### src/rtl/phase_sequencer_if.sv
// Sequencer <-> datapath bundle for phase_sequencer.
// The `step` input exists only when PHASE_SEQ_STEP_EN is defined.
interface phase_sequencer_if #(
  parameter int CNT_W = 16
);
  logic             exec;
`ifdef PHASE_SEQ_STEP_EN
  logic             step;
`endif
  logic             halt_dec;
  logic             is_load;
  logic             is_store;
  logic             writes_reg;
  logic             writes_flag;
  logic             mem_ready;
  logic [4:0]       phase;
  logic             ir_we;
  logic             flag_we;
  logic             mem_re;
  logic             mem_we;
  logic             reg_we;
  logic             pc_update;
  logic             running;
  logic             halted;
  logic             err;
  logic [CNT_W-1:0] instr_cnt;

  modport master (
    input  exec,
`ifdef PHASE_SEQ_STEP_EN
    input  step,
`endif
    input  halt_dec, is_load, is_store, writes_reg, writes_flag, mem_ready,
    output phase, ir_we, flag_we, mem_re, mem_we, reg_we, pc_update,
    output running, halted, err, instr_cnt
  );

  modport slave (
    output exec,
`ifdef PHASE_SEQ_STEP_EN
    output step,
`endif
    output halt_dec, is_load, is_store, writes_reg, writes_flag, mem_ready,
    input  phase, ir_we, flag_we, mem_re, mem_we, reg_we, pc_update,
    input  running, halted, err, instr_cnt
  );
endinterface

### src/rtl/phase_sequencer.sv
// Five-phase (fetch/decode/ALU/memory/writeback) instruction sequencer with run/stop,
// HLT, memory wait states and wait timeout. PHASE_SEQ_STEP_EN adds single-step start.
module phase_sequencer #(
  parameter int CNT_W    = 16,
  parameter int WAIT_MAX = 15
) (
  input  logic              clk,
  input  logic              rst,
  phase_sequencer_if.master bus
);

  localparam logic [2:0] S_IDLE = 3'd0;
  localparam logic [2:0] S_P1   = 3'd1;
  localparam logic [2:0] S_P2   = 3'd2;
  localparam logic [2:0] S_P3   = 3'd3;
  localparam logic [2:0] S_P4   = 3'd4;
  localparam logic [2:0] S_P5   = 3'd5;
  localparam logic [2:0] S_HALT = 3'd6;
  localparam logic [2:0] S_ERR  = 3'd7;

  localparam logic [7:0] WAIT_LIM = 8'(WAIT_MAX);

  logic [2:0]       state, state_nxt;
  logic             stop_req, stop_req_nxt;
  logic [7:0]       wait_cnt, wait_cnt_nxt;
  logic [CNT_W-1:0] instr_cnt;
  logic             retire;
  logic             mem_access;
  logic             mem_wait;
  logic             start_step;

  function automatic logic [4:0] phase_onehot(input logic [2:0] s);
    logic [4:0] p;
    p = '0;
    case (s)
      S_P1:    p = 5'b00001;
      S_P2:    p = 5'b00010;
      S_P3:    p = 5'b00100;
      S_P4:    p = 5'b01000;
      S_P5:    p = 5'b10000;
      default: p = 5'b00000;
    endcase
    return p;
  endfunction

  assign mem_access = bus.is_load | bus.is_store;
  assign mem_wait   = ((state == S_P1) | ((state == S_P4) & mem_access)) & ~bus.mem_ready;

`ifdef PHASE_SEQ_STEP_EN
  assign start_step = bus.step & ~bus.exec;
`else
  assign start_step = 1'b0;
`endif

  // A single-step start simply pre-arms stop_req so P5 returns to IDLE.
  always_comb begin
    state_nxt    = state;
    stop_req_nxt = stop_req;
    wait_cnt_nxt = '0;
    retire       = 1'b0;
    case (state)
      S_IDLE: begin
        if (bus.exec) begin
          state_nxt    = S_P1;
          stop_req_nxt = 1'b0;
        end else if (start_step) begin
          state_nxt    = S_P1;
          stop_req_nxt = 1'b1;
        end
      end
      S_P1: begin
        stop_req_nxt = stop_req | bus.exec;
        if (bus.mem_ready) state_nxt = S_P2;
      end
      S_P2: begin
        if (bus.halt_dec) begin
          state_nxt    = S_HALT;
          stop_req_nxt = 1'b0;
        end else begin
          state_nxt    = S_P3;
          stop_req_nxt = stop_req | bus.exec;
        end
      end
      S_P3: begin
        stop_req_nxt = stop_req | bus.exec;
        state_nxt    = S_P4;
      end
      S_P4: begin
        stop_req_nxt = stop_req | bus.exec;
        if (!mem_access || bus.mem_ready) state_nxt = S_P5;
      end
      S_P5: begin
        retire       = 1'b1;
        stop_req_nxt = 1'b0;
        state_nxt    = (stop_req | bus.exec) ? S_IDLE : S_P1;
      end
      S_HALT: begin
        if (bus.exec) state_nxt = S_IDLE;
      end
      S_ERR: begin
        state_nxt = S_ERR;
      end
    endcase
    // Timeout overrides any hold decision above; the counter only survives a stalled cycle.
    if (mem_wait) begin
      if (wait_cnt == WAIT_LIM) state_nxt = S_ERR;
      else                      wait_cnt_nxt = wait_cnt + 8'd1;
    end
  end

  always_ff @(posedge clk) begin
    if (rst) begin
      state     <= S_IDLE;
      stop_req  <= 1'b0;
      wait_cnt  <= '0;
      instr_cnt <= '0;
    end else begin
      state    <= state_nxt;
      stop_req <= stop_req_nxt;
      wait_cnt <= wait_cnt_nxt;
      if (retire) instr_cnt <= instr_cnt + 1'b1;
    end
  end

  // Strobes decode directly from state and same-cycle inputs.
  always_comb begin
    bus.ir_we     = 1'b0;
    bus.flag_we   = 1'b0;
    bus.mem_re    = 1'b0;
    bus.mem_we    = 1'b0;
    bus.reg_we    = 1'b0;
    bus.pc_update = 1'b0;
    case (state)
      S_P1: begin
        bus.mem_re = 1'b1;
        bus.ir_we  = bus.mem_ready;
      end
      S_P3: bus.flag_we = bus.writes_flag;
      S_P4: begin
        bus.mem_we = bus.is_store;
        bus.mem_re = bus.is_load & ~bus.is_store;
      end
      S_P5: begin
        bus.reg_we    = bus.writes_reg;
        bus.pc_update = 1'b1;
      end
      default: ;
    endcase
  end

  assign bus.phase     = phase_onehot(state);
  assign bus.running   = (state >= S_P1) && (state <= S_P5);
  assign bus.halted    = (state == S_HALT);
  assign bus.err       = (state == S_ERR);
  assign bus.instr_cnt = instr_cnt;

endmodule

### src/flat_wrapper.sv
// flat-port wrapper written by rule: the top's interface ports become plain ports
module phase_sequencer_flat 
#(
  parameter int CNT_W    = 16,
  parameter int WAIT_MAX = 15
)
  (clk, rst, bus_exec, bus_halt_dec, bus_is_load, bus_is_store, bus_writes_reg, bus_writes_flag, bus_mem_ready, bus_phase, bus_ir_we, bus_flag_we, bus_mem_re, bus_mem_we, bus_reg_we, bus_pc_update, bus_running, bus_halted, bus_err, bus_instr_cnt);
  phase_sequencer_if #(.CNT_W(CNT_W)) bus_i ();
  input  logic clk;
  input  logic rst;
  input wire logic [$bits(bus_i.exec)-1:0] bus_exec;
  input wire logic [$bits(bus_i.halt_dec)-1:0] bus_halt_dec;
  input wire logic [$bits(bus_i.is_load)-1:0] bus_is_load;
  input wire logic [$bits(bus_i.is_store)-1:0] bus_is_store;
  input wire logic [$bits(bus_i.writes_reg)-1:0] bus_writes_reg;
  input wire logic [$bits(bus_i.writes_flag)-1:0] bus_writes_flag;
  input wire logic [$bits(bus_i.mem_ready)-1:0] bus_mem_ready;
  output wire logic [$bits(bus_i.phase)-1:0] bus_phase;
  output wire logic [$bits(bus_i.ir_we)-1:0] bus_ir_we;
  output wire logic [$bits(bus_i.flag_we)-1:0] bus_flag_we;
  output wire logic [$bits(bus_i.mem_re)-1:0] bus_mem_re;
  output wire logic [$bits(bus_i.mem_we)-1:0] bus_mem_we;
  output wire logic [$bits(bus_i.reg_we)-1:0] bus_reg_we;
  output wire logic [$bits(bus_i.pc_update)-1:0] bus_pc_update;
  output wire logic [$bits(bus_i.running)-1:0] bus_running;
  output wire logic [$bits(bus_i.halted)-1:0] bus_halted;
  output wire logic [$bits(bus_i.err)-1:0] bus_err;
  output wire logic [$bits(bus_i.instr_cnt)-1:0] bus_instr_cnt;
  assign bus_i.exec = bus_exec;
  assign bus_i.halt_dec = bus_halt_dec;
  assign bus_i.is_load = bus_is_load;
  assign bus_i.is_store = bus_is_store;
  assign bus_i.writes_reg = bus_writes_reg;
  assign bus_i.writes_flag = bus_writes_flag;
  assign bus_i.mem_ready = bus_mem_ready;
  assign bus_phase = bus_i.phase;
  assign bus_ir_we = bus_i.ir_we;
  assign bus_flag_we = bus_i.flag_we;
  assign bus_mem_re = bus_i.mem_re;
  assign bus_mem_we = bus_i.mem_we;
  assign bus_reg_we = bus_i.reg_we;
  assign bus_pc_update = bus_i.pc_update;
  assign bus_running = bus_i.running;
  assign bus_halted = bus_i.halted;
  assign bus_err = bus_i.err;
  assign bus_instr_cnt = bus_i.instr_cnt;
  phase_sequencer #(.CNT_W(CNT_W), .WAIT_MAX(WAIT_MAX)) u_core (.clk(clk), .rst(rst), .bus(bus_i));
endmodule
### config.mk
export PLATFORM = asap7
export DESIGN_NAME = phase_sequencer_flat
export DESIGN_NICKNAME = d
export VERILOG_FILES = /design/src/rtl/phase_sequencer_if.sv /design/src/rtl/phase_sequencer.sv /design/src/flat_wrapper.sv
export SDC_FILE = /design/constraint.sdc
export NUM_CORES = 1
export LEC_CHECK = 0
export ABC_AREA = 0
export BUFFER_PORTS_ARGS = -buffer_cell BUFx2_ASAP7_75t_R
export CORE_MARGIN = 1
export CORE_UTILIZATION = 50
export CORNER = TC
export DETAILED_ROUTE_END_ITERATION = 16
export PLACE_DENSITY = 0.83
export SETUP_SLACK_MARGIN = 40.0
export SLEW_MARGIN = 20
export SYNTH_ARGS = -nofsm -noshare
export SYNTH_HDL_FRONTEND = slang
export SYNTH_SLANG_ARGS = --single-unit
### constraint.sdc
# times in ps, capacitances in fF
create_clock -name clk -period 350 [get_ports clk]
set_clock_uncertainty 20 [all_clocks]
set_input_delay 52.5 -clock clk [delete_from_list [all_inputs] [get_ports clk]]
set_output_delay 52.5 -clock clk [all_outputs]
set_load 10 [all_outputs]
== Word-level counts from Yosys, hierarchy flattened ==
Cells that the tools add are included.
Word-level totals
  register bits after elaboration: 28
  word-level logic and storage cells: 53
Cells by class
  add/subtract/negate cells: 2
  $lt $le $gt $ge: 2
  equal/unequal tests: 9
  mux-type cells: 19
  bitwise logic cells: 9
  reduce and logical (&&, ||, !) cells: 8
Operators with widths (number)
  $pmux 5 s5: 1
  $pmux 3 s8: 1
  $mux 3: 7
  $add 16x1->16 const B: 1
  $eq 3x3->1 const B: 4
  $add 8x1->8 const B: 1
  $eq 8x4->1 const B: 1
  $mux 1: 8
  $eq 3x2->1 const B: 2
  $reduce_or 3->1: 2
  $pmux 1 s4: 1
  $reduce_bool 4->1: 1
  $and 1x1->1: 3
  $eq 3x1->1 const B: 1
  $ge 3x1->1 const B: 1
  $le 3x3->1 const B: 1
  $logic_not 3->1: 1
  $not 1->1: 3
  $or 1x1->1: 3
  $ne 2x2->1 const B: 1
  $pmux 1 s2: 1
  $reduce_and 2->1: 1
  $logic_and 1x1->1: 1
  $logic_not 1->1: 1
  $logic_or 1x1->1: 1

== Logic depth before layout (Yosys ltp) ==
Gate-level depths: netlist of the first run.
  depth in word-level cells: 7
  gate-level depth with buffers: 7

== Least setup slack after synthesis of the first run ==
Ideal clock, no wire load.
  path type: register to output
  from: reg u_core.state[0]
  to: out bus_mem_re
  data arrival time: 221.4 ps
  required time: 277.5 ps
  path slack: 56.1 ps
  stages on the path, launching flop included: 6
  path buffers: 2
  cells stage by stage: DFFHQNx1 BUFx2 INVx1 AND3x1 BUFx3 AO21x1
On the way
  cells in the longest elaborated chain, start to end: 2
  elaborated cells on any way between the ends: 3
  those cells by class: eq/ne: 2; mux: 1
Ends and longest elaborated chain
  from (decl): RTL line phase_sequencer.sv:23  | logic [2:0] state, state_nxt;
  from (signal assigned): RTL line phase_sequencer.sv:118  | state <= state_nxt;
  $eq 3x3->1 / $eq 3x1->1 (equally long branches): RTL line phase_sequencer.sv:133  | case (state)
  $pmux 1 s2 *: RTL line phase_sequencer.sv:133
  to (decl): RTL line flat_wrapper.sv:21  | output wire logic [$bits(bus_i.mem_re)-1:0] bus_mem_re;
Every way passes the cells marked *; elsewhere a longest branch is shown, timed or not.

== Worst setup path in the final report of the first run ==
  from: reg u_core.state[2]
  to: out bus_flag_we
On the way
  cells in the longest elaborated chain, start to end: 2
Ends and longest elaborated chain
  $eq 3x2->1: RTL line phase_sequencer.sv:133
  $mux 1: RTL line phase_sequencer.sv:133
  to (decl): RTL line flat_wrapper.sv:20  | output wire logic [$bits(bus_i.flag_we)-1:0] bus_flag_we;
Every way passes these cells.

==> results of run 1 <==
==> layer usage <==
layer,share of wire (%),GRT usage [%],vias up,wire length (µm)
M1,-,-,656,-
M2,39,14.01,808,151
M3,49,12.62,63,190
M4,8.3,2.613,14,32
M5,2.3,1.824,0,9
M6,0,0,0,0
M7,0,0,-,0
==> flip-flops by register name, indices dropped and copies added (netlist names) <==
register and flops:
u_core.bus.instr_cnt 16, u_core.wait_cnt 8, u_core.stop_req 1, u_core.state 3
==> kinds of logic after synthesis <==
family	synth area share, %
buffers and inverters	9.581
AO/OA/AOI/OAI	12.84
XOR/XNOR	9.980
AND/OR/NAND/NOR	30.34
flip-flops	37.26
==> final timing paths <==
| kind | endpoint | depth (start not counted) | slack, ps | startpoint |
|---|---|---|---|---|
| hold reg to reg | u_core.wait_cnt[3] | 2 | 46 | u_core.wait_cnt[3] |
| setup / recovery | bus_flag_we | 4 | 41 | u_core.state[2] |
| hold / removal | u_core.state[2] | 3 | 5 | bus_halt_dec |
| setup reg to reg | u_core.bus.instr_cnt[15] | 5 | 49 | u_core.state[1] |
==> cells in the mapped netlist, types with 3 or more instances <==
cell	instances	share of area (%)
OA211x2	4	2.1
XNOR2x2	3	2.2
DFFHQNx1	28	37
OR3x1	8	3.2
OAI21x1	8	4.3
OR4x1	7	3.3
AND3x1	17	6.8
AND2x2	20	8.0
BUFx2	8	2.7
AO21x1	6	2.4
OR5x1	5	2.7
INVx1	26	5.2
NOR2x1	5	2.0
XNOR2x1	7	5.6
NAND2x1	5	2.0
XOR2x2	3	2.2
OA21x2	3	1.4
==> worst max-delay path, cell delays in order, from the launching register on <==
cell and delay [ps]:
DFFHQNx1 70, BUFx6f 27, AND3x1 33, AND2x2 24, BUFx3 29
==> stage by stage <==
stage / std cells / utilization [%] / worst slack, ps
4_1_cts: 265 / 63.25 / 37.99
3_5_place_dp: 255 / 59.80 / 56.09
3_3_place_gp: 255 / 59.80 / 58.77
5_1_grt: 268 / 64.75 / 33.56
6_report: 268 / 64.75 / 40.62
2_1_floorplan: 176 / - / 56.11
==> layout make-up <==
type | instances | area, µm²
fill | 237 | 15.05
multi-input combinational | 110 | 11.97
sequential | 28 | 8.165
timing repair buffer | 51 | 4.549
tap | 48 | 1.400
inverter | 27 | 1.225
clock buffer | 4 | 0.3353
==> repair_timing <==
action                                 CTS  global route
gates resized for setup                 24            12
setup buffers                            4             2
endpoints found under the hold margin    2             0
gates cloned                             1             1
hold buffers                             1             0
setup endpoints to repair               11            12
pin swaps                                0             2
==> report_power, final <==
part           leakage, nW  switching, mW  internal, mW  total, mW
Combinational         23.1         0.0364        0.0274     0.0638
Clock                0.341         0.0275        0.0141     0.0416
Sequential            6.14        0.00250        0.0973     0.0998
Total                 29.6         0.0663         0.139      0.205
==> run metrics, run 1 <==
VDD IR-drop max=0.002018 V; Static Leak=29.61 nW; status=finished, final reports clean; Worst Hold Class=in -> reg; placed inst area=25.53 µm²; worst-path maximum fanout=6; total CTS buffers=3; ys async rst share=0%; Slew Limit Fails=0; HPWL after DPL=282.6 µm; Final ANT Viol Nets=0; Least-Margin Pin Slew=65.46 ps; worst setup path category=reg -> out; routed len/inst=1.433 µm; Cell Area, Synth=21.91 µm²; Final Hold Viols=0; most common cell after layout, fill and taps aside=BUFx2; First DRT Iteration DRCs=14; via count=1,541; first-pass GRT wire length=646 µm; row count=24; setup TNS=0 ps; CP Capture Type=output port; CP Data Arrival Time=237 ps; ys flop type=DFFHQNx1; most frequent cells in the layout=BUFx2 (33), DFFHQNx1 (28), INVx1 (24); gr usage total=6.390%; Syn. warnings=1; worst hold slack=4.901 ps; htree depth=1; CTS clk-pin slew, worst paths=47 ps; Placer Congestion=0.5013; Max Buffers Root-to-Sink=2; total gr overflow=0; drt total wl=384 µm; largest net degree at the start of global routing=17; share of layout cells above drive strength 1=45.00%; required time at the worst-slack endpoint=278 ps; TritonRoute pass-1 iters=3; Synth Instances=176; CTS tree=built; port bufs=38; worst-skew pair later-pin latency=52 ps; ANT cells=0; fin crit share=88.40%; clock sinks=28; Post-Syn Nets=185; post-synthesis cell type count=26; Avg Inst Size Synth=0.1245 µm²; Relative slew margins=79.54%; PD cells=7423 nW/µm²; Vias/cell=5.750; Max Freq=3.232 GHz; nets@finish=230; final period demand of the worst path=309.4 ps; #FFs+latches synth=28; Core Box Area=42.69 µm²; Top Ports=39; post-synthesis sequential area ratio=37.26%; Final Power=205.2 µW; Chip Width=8.620 µm; clock tree root buffer cell=BUFx2; RSZ-0062 raised after global routing=yes; Die Span Y=8.620 µm; startpoint types=flop; Area growth syn-to-layout=26.15%; final instance area=27.64 µm²; vias in the first global route=1,516; DRC=0; maxcap violations=0; final setup fails=0; Initial Util=51.33%; die area=74.30 µm²
Power figures use the tool's default switching activity.
==> inputs of run 2 (changes only) <==
- CORE_ASPECT_RATIO: default -> 1.1
==> run 2 against run 1 <==
Net effect:
- routed wire length is 0.52% higher
- clock power is 16% lower
- sequential power hardly changed
- sequential share of layout area is 0.26 points lower
- worst hold slack better by 1.9 ps
- combinational power is 2% lower
- critical path type unchanged
- largest power group unchanged
- highest routed layer unchanged
==> run metrics, run 2 (synthesis results as in run 1) <==
status=finished, final reports clean; Slew Limit Fails=0; Relative slew margins=79.52%; worst-skew pair later-pin latency=50 ps; RSZ-0062 raised after global routing=yes; die area=74.33 µm²; drt total wl=386 µm; CTS tree=built; First DRT Iteration DRCs=13; HPWL after DPL=288.6 µm; final setup fails=0; Core Box Area=42.28 µm²; Final ANT Viol Nets=0; worst-path maximum fanout=5; DP Worst Slack=55.16 ps; top flop regs=u_core.bus.instr_cnt x16, u_core.wait_cnt x8, u_core.state x3; Max Buffers Root-to-Sink=2; nets@finish=230; ANT cells=0; TritonRoute pass-1 iters=2; row count=25; CP Capture Type=output port; Final Hold Viols=0; post-route insts no fill=269; PD cells=7083 nW/µm²; VDD IR-drop max=0.001867 V; Worst Hold Class=in -> reg; CP Data Arrival Time=237 ps; Die Span Y=8.943 µm; setup TNS=0 ps; startpoint types=flop; maxcap violations=0; vias in the first global route=1,592; total CTS buffers=3; placed inst area=25.59 µm²; gr usage total=6.483%; clock sinks=28; DRC=0; htree depth=1; fin crit share=88.35%; via count=1,616; Vias/cell=6.007; Max Freq=3.234 GHz; most common cell after layout, fill and taps aside=BUFx2; final period demand of the worst path=309.2 ps; clock tree root buffer cell=BUFx2; port bufs=38; total gr overflow=0; Top Ports=39; worst setup path category=reg -> out; Chip Width=8.312 µm; routed len/inst=1.435 µm; Placer Congestion=0.5142; Top reg by flops=u_core.bus.instr_cnt; Least-Margin Pin Slew=65.53 ps; CTS clk-pin slew, worst paths=43 ps; Inst Count DP=257; final worst slack=40.77 ps; Initial Util=51.83%; Static Leak=30.47 nW; first-pass GRT wire length=639 µm; Largest register FFs=16; most frequent cells in the layout=BUFx2 (32), DFFHQNx1 (28), INVx1 (24); final instance area=27.89 µm²; largest net degree at the start of global routing=17; share of layout cells above drive strength 1=44.75%; required time at the worst-slack endpoint=278 ps; Area growth syn-to-layout=27.28%
==> run 2: timing repair <==
item / in CTS / in global routing
gates cloned: 1 / 0
setup buffers: 4 / 3
hold endpoints to repair: 2 / 0
setup endpoints to repair: 10 / 15
pin swaps: 0 / 1
hold buffers: 1 / 0
resized for setup: 21 / 19
==> run 2: path summary, 6_finish.rpt <==
path                            from                       to  slack [ps]  depth (start not counted)
setup / recovery     u_core.state[0]               bus_reg_we          41                          4
hold / removal          bus_halt_dec          u_core.state[2]           7                          3
setup reg to reg     u_core.state[0]  u_core.bus.instr_cnt[6]          44                          5
hold reg to reg   u_core.wait_cnt[3]       u_core.wait_cnt[3]          45                          2
==> run 2: worst max-delay path: stages, from the launching register on <==
cell,delay [ps]
DFFHQNx1,77
BUFx3,33
NOR2x1,20
AND3x1,30
BUFx6f,24
==> run 2: stage by stage <==
step / util, % / total power, mW / hold WS [ps]
floorplan: - / 0.1468 / 27.21
global placement: 60.52 / 0.1551 / 46.21
detailed placement: 60.52 / 0.1552 / 46.14
CTS: 63.41 / 0.1940 / 6.375
global route: 65.97 / 0.2025 / 6.401
finish: 65.97 / 0.1976 / 6.784
==> run 2: area by class of cell <==
class / count / area, µm²
repair buffers: 51 / 4.797
multi-input cells: 110 / 12.03
clock buffers: 3 / 0.2187
flip-flops and latches: 28 / 8.165
well taps: 50 / 1.458
inverters: 27 / 1.225
fillers: 220 / 14.39
==> run 2: power breakdown <==
group | internal (mW) | switching [mW]
Clock | 0.00903 | 0.0260
Combinational | 0.0270 | 0.0356
Sequential | 0.0973 | 0.00258
==> run 2: per-layer routing <==
metal | vias to the layer above | part of all wire (%) | routed length, µm | track usage [%]
M1 | 657 | - | - | -
M2 | 858 | 36 | 139 | 13.21
M3 | 88 | 50 | 192 | 13.58
M4 | 13 | 12 | 45 | 2.943
M5 | 0 | 2.1 | 8 | 1.726
M6 | 0 | 0 | 0 | 0
M7 | - | 0 | 0 | 0
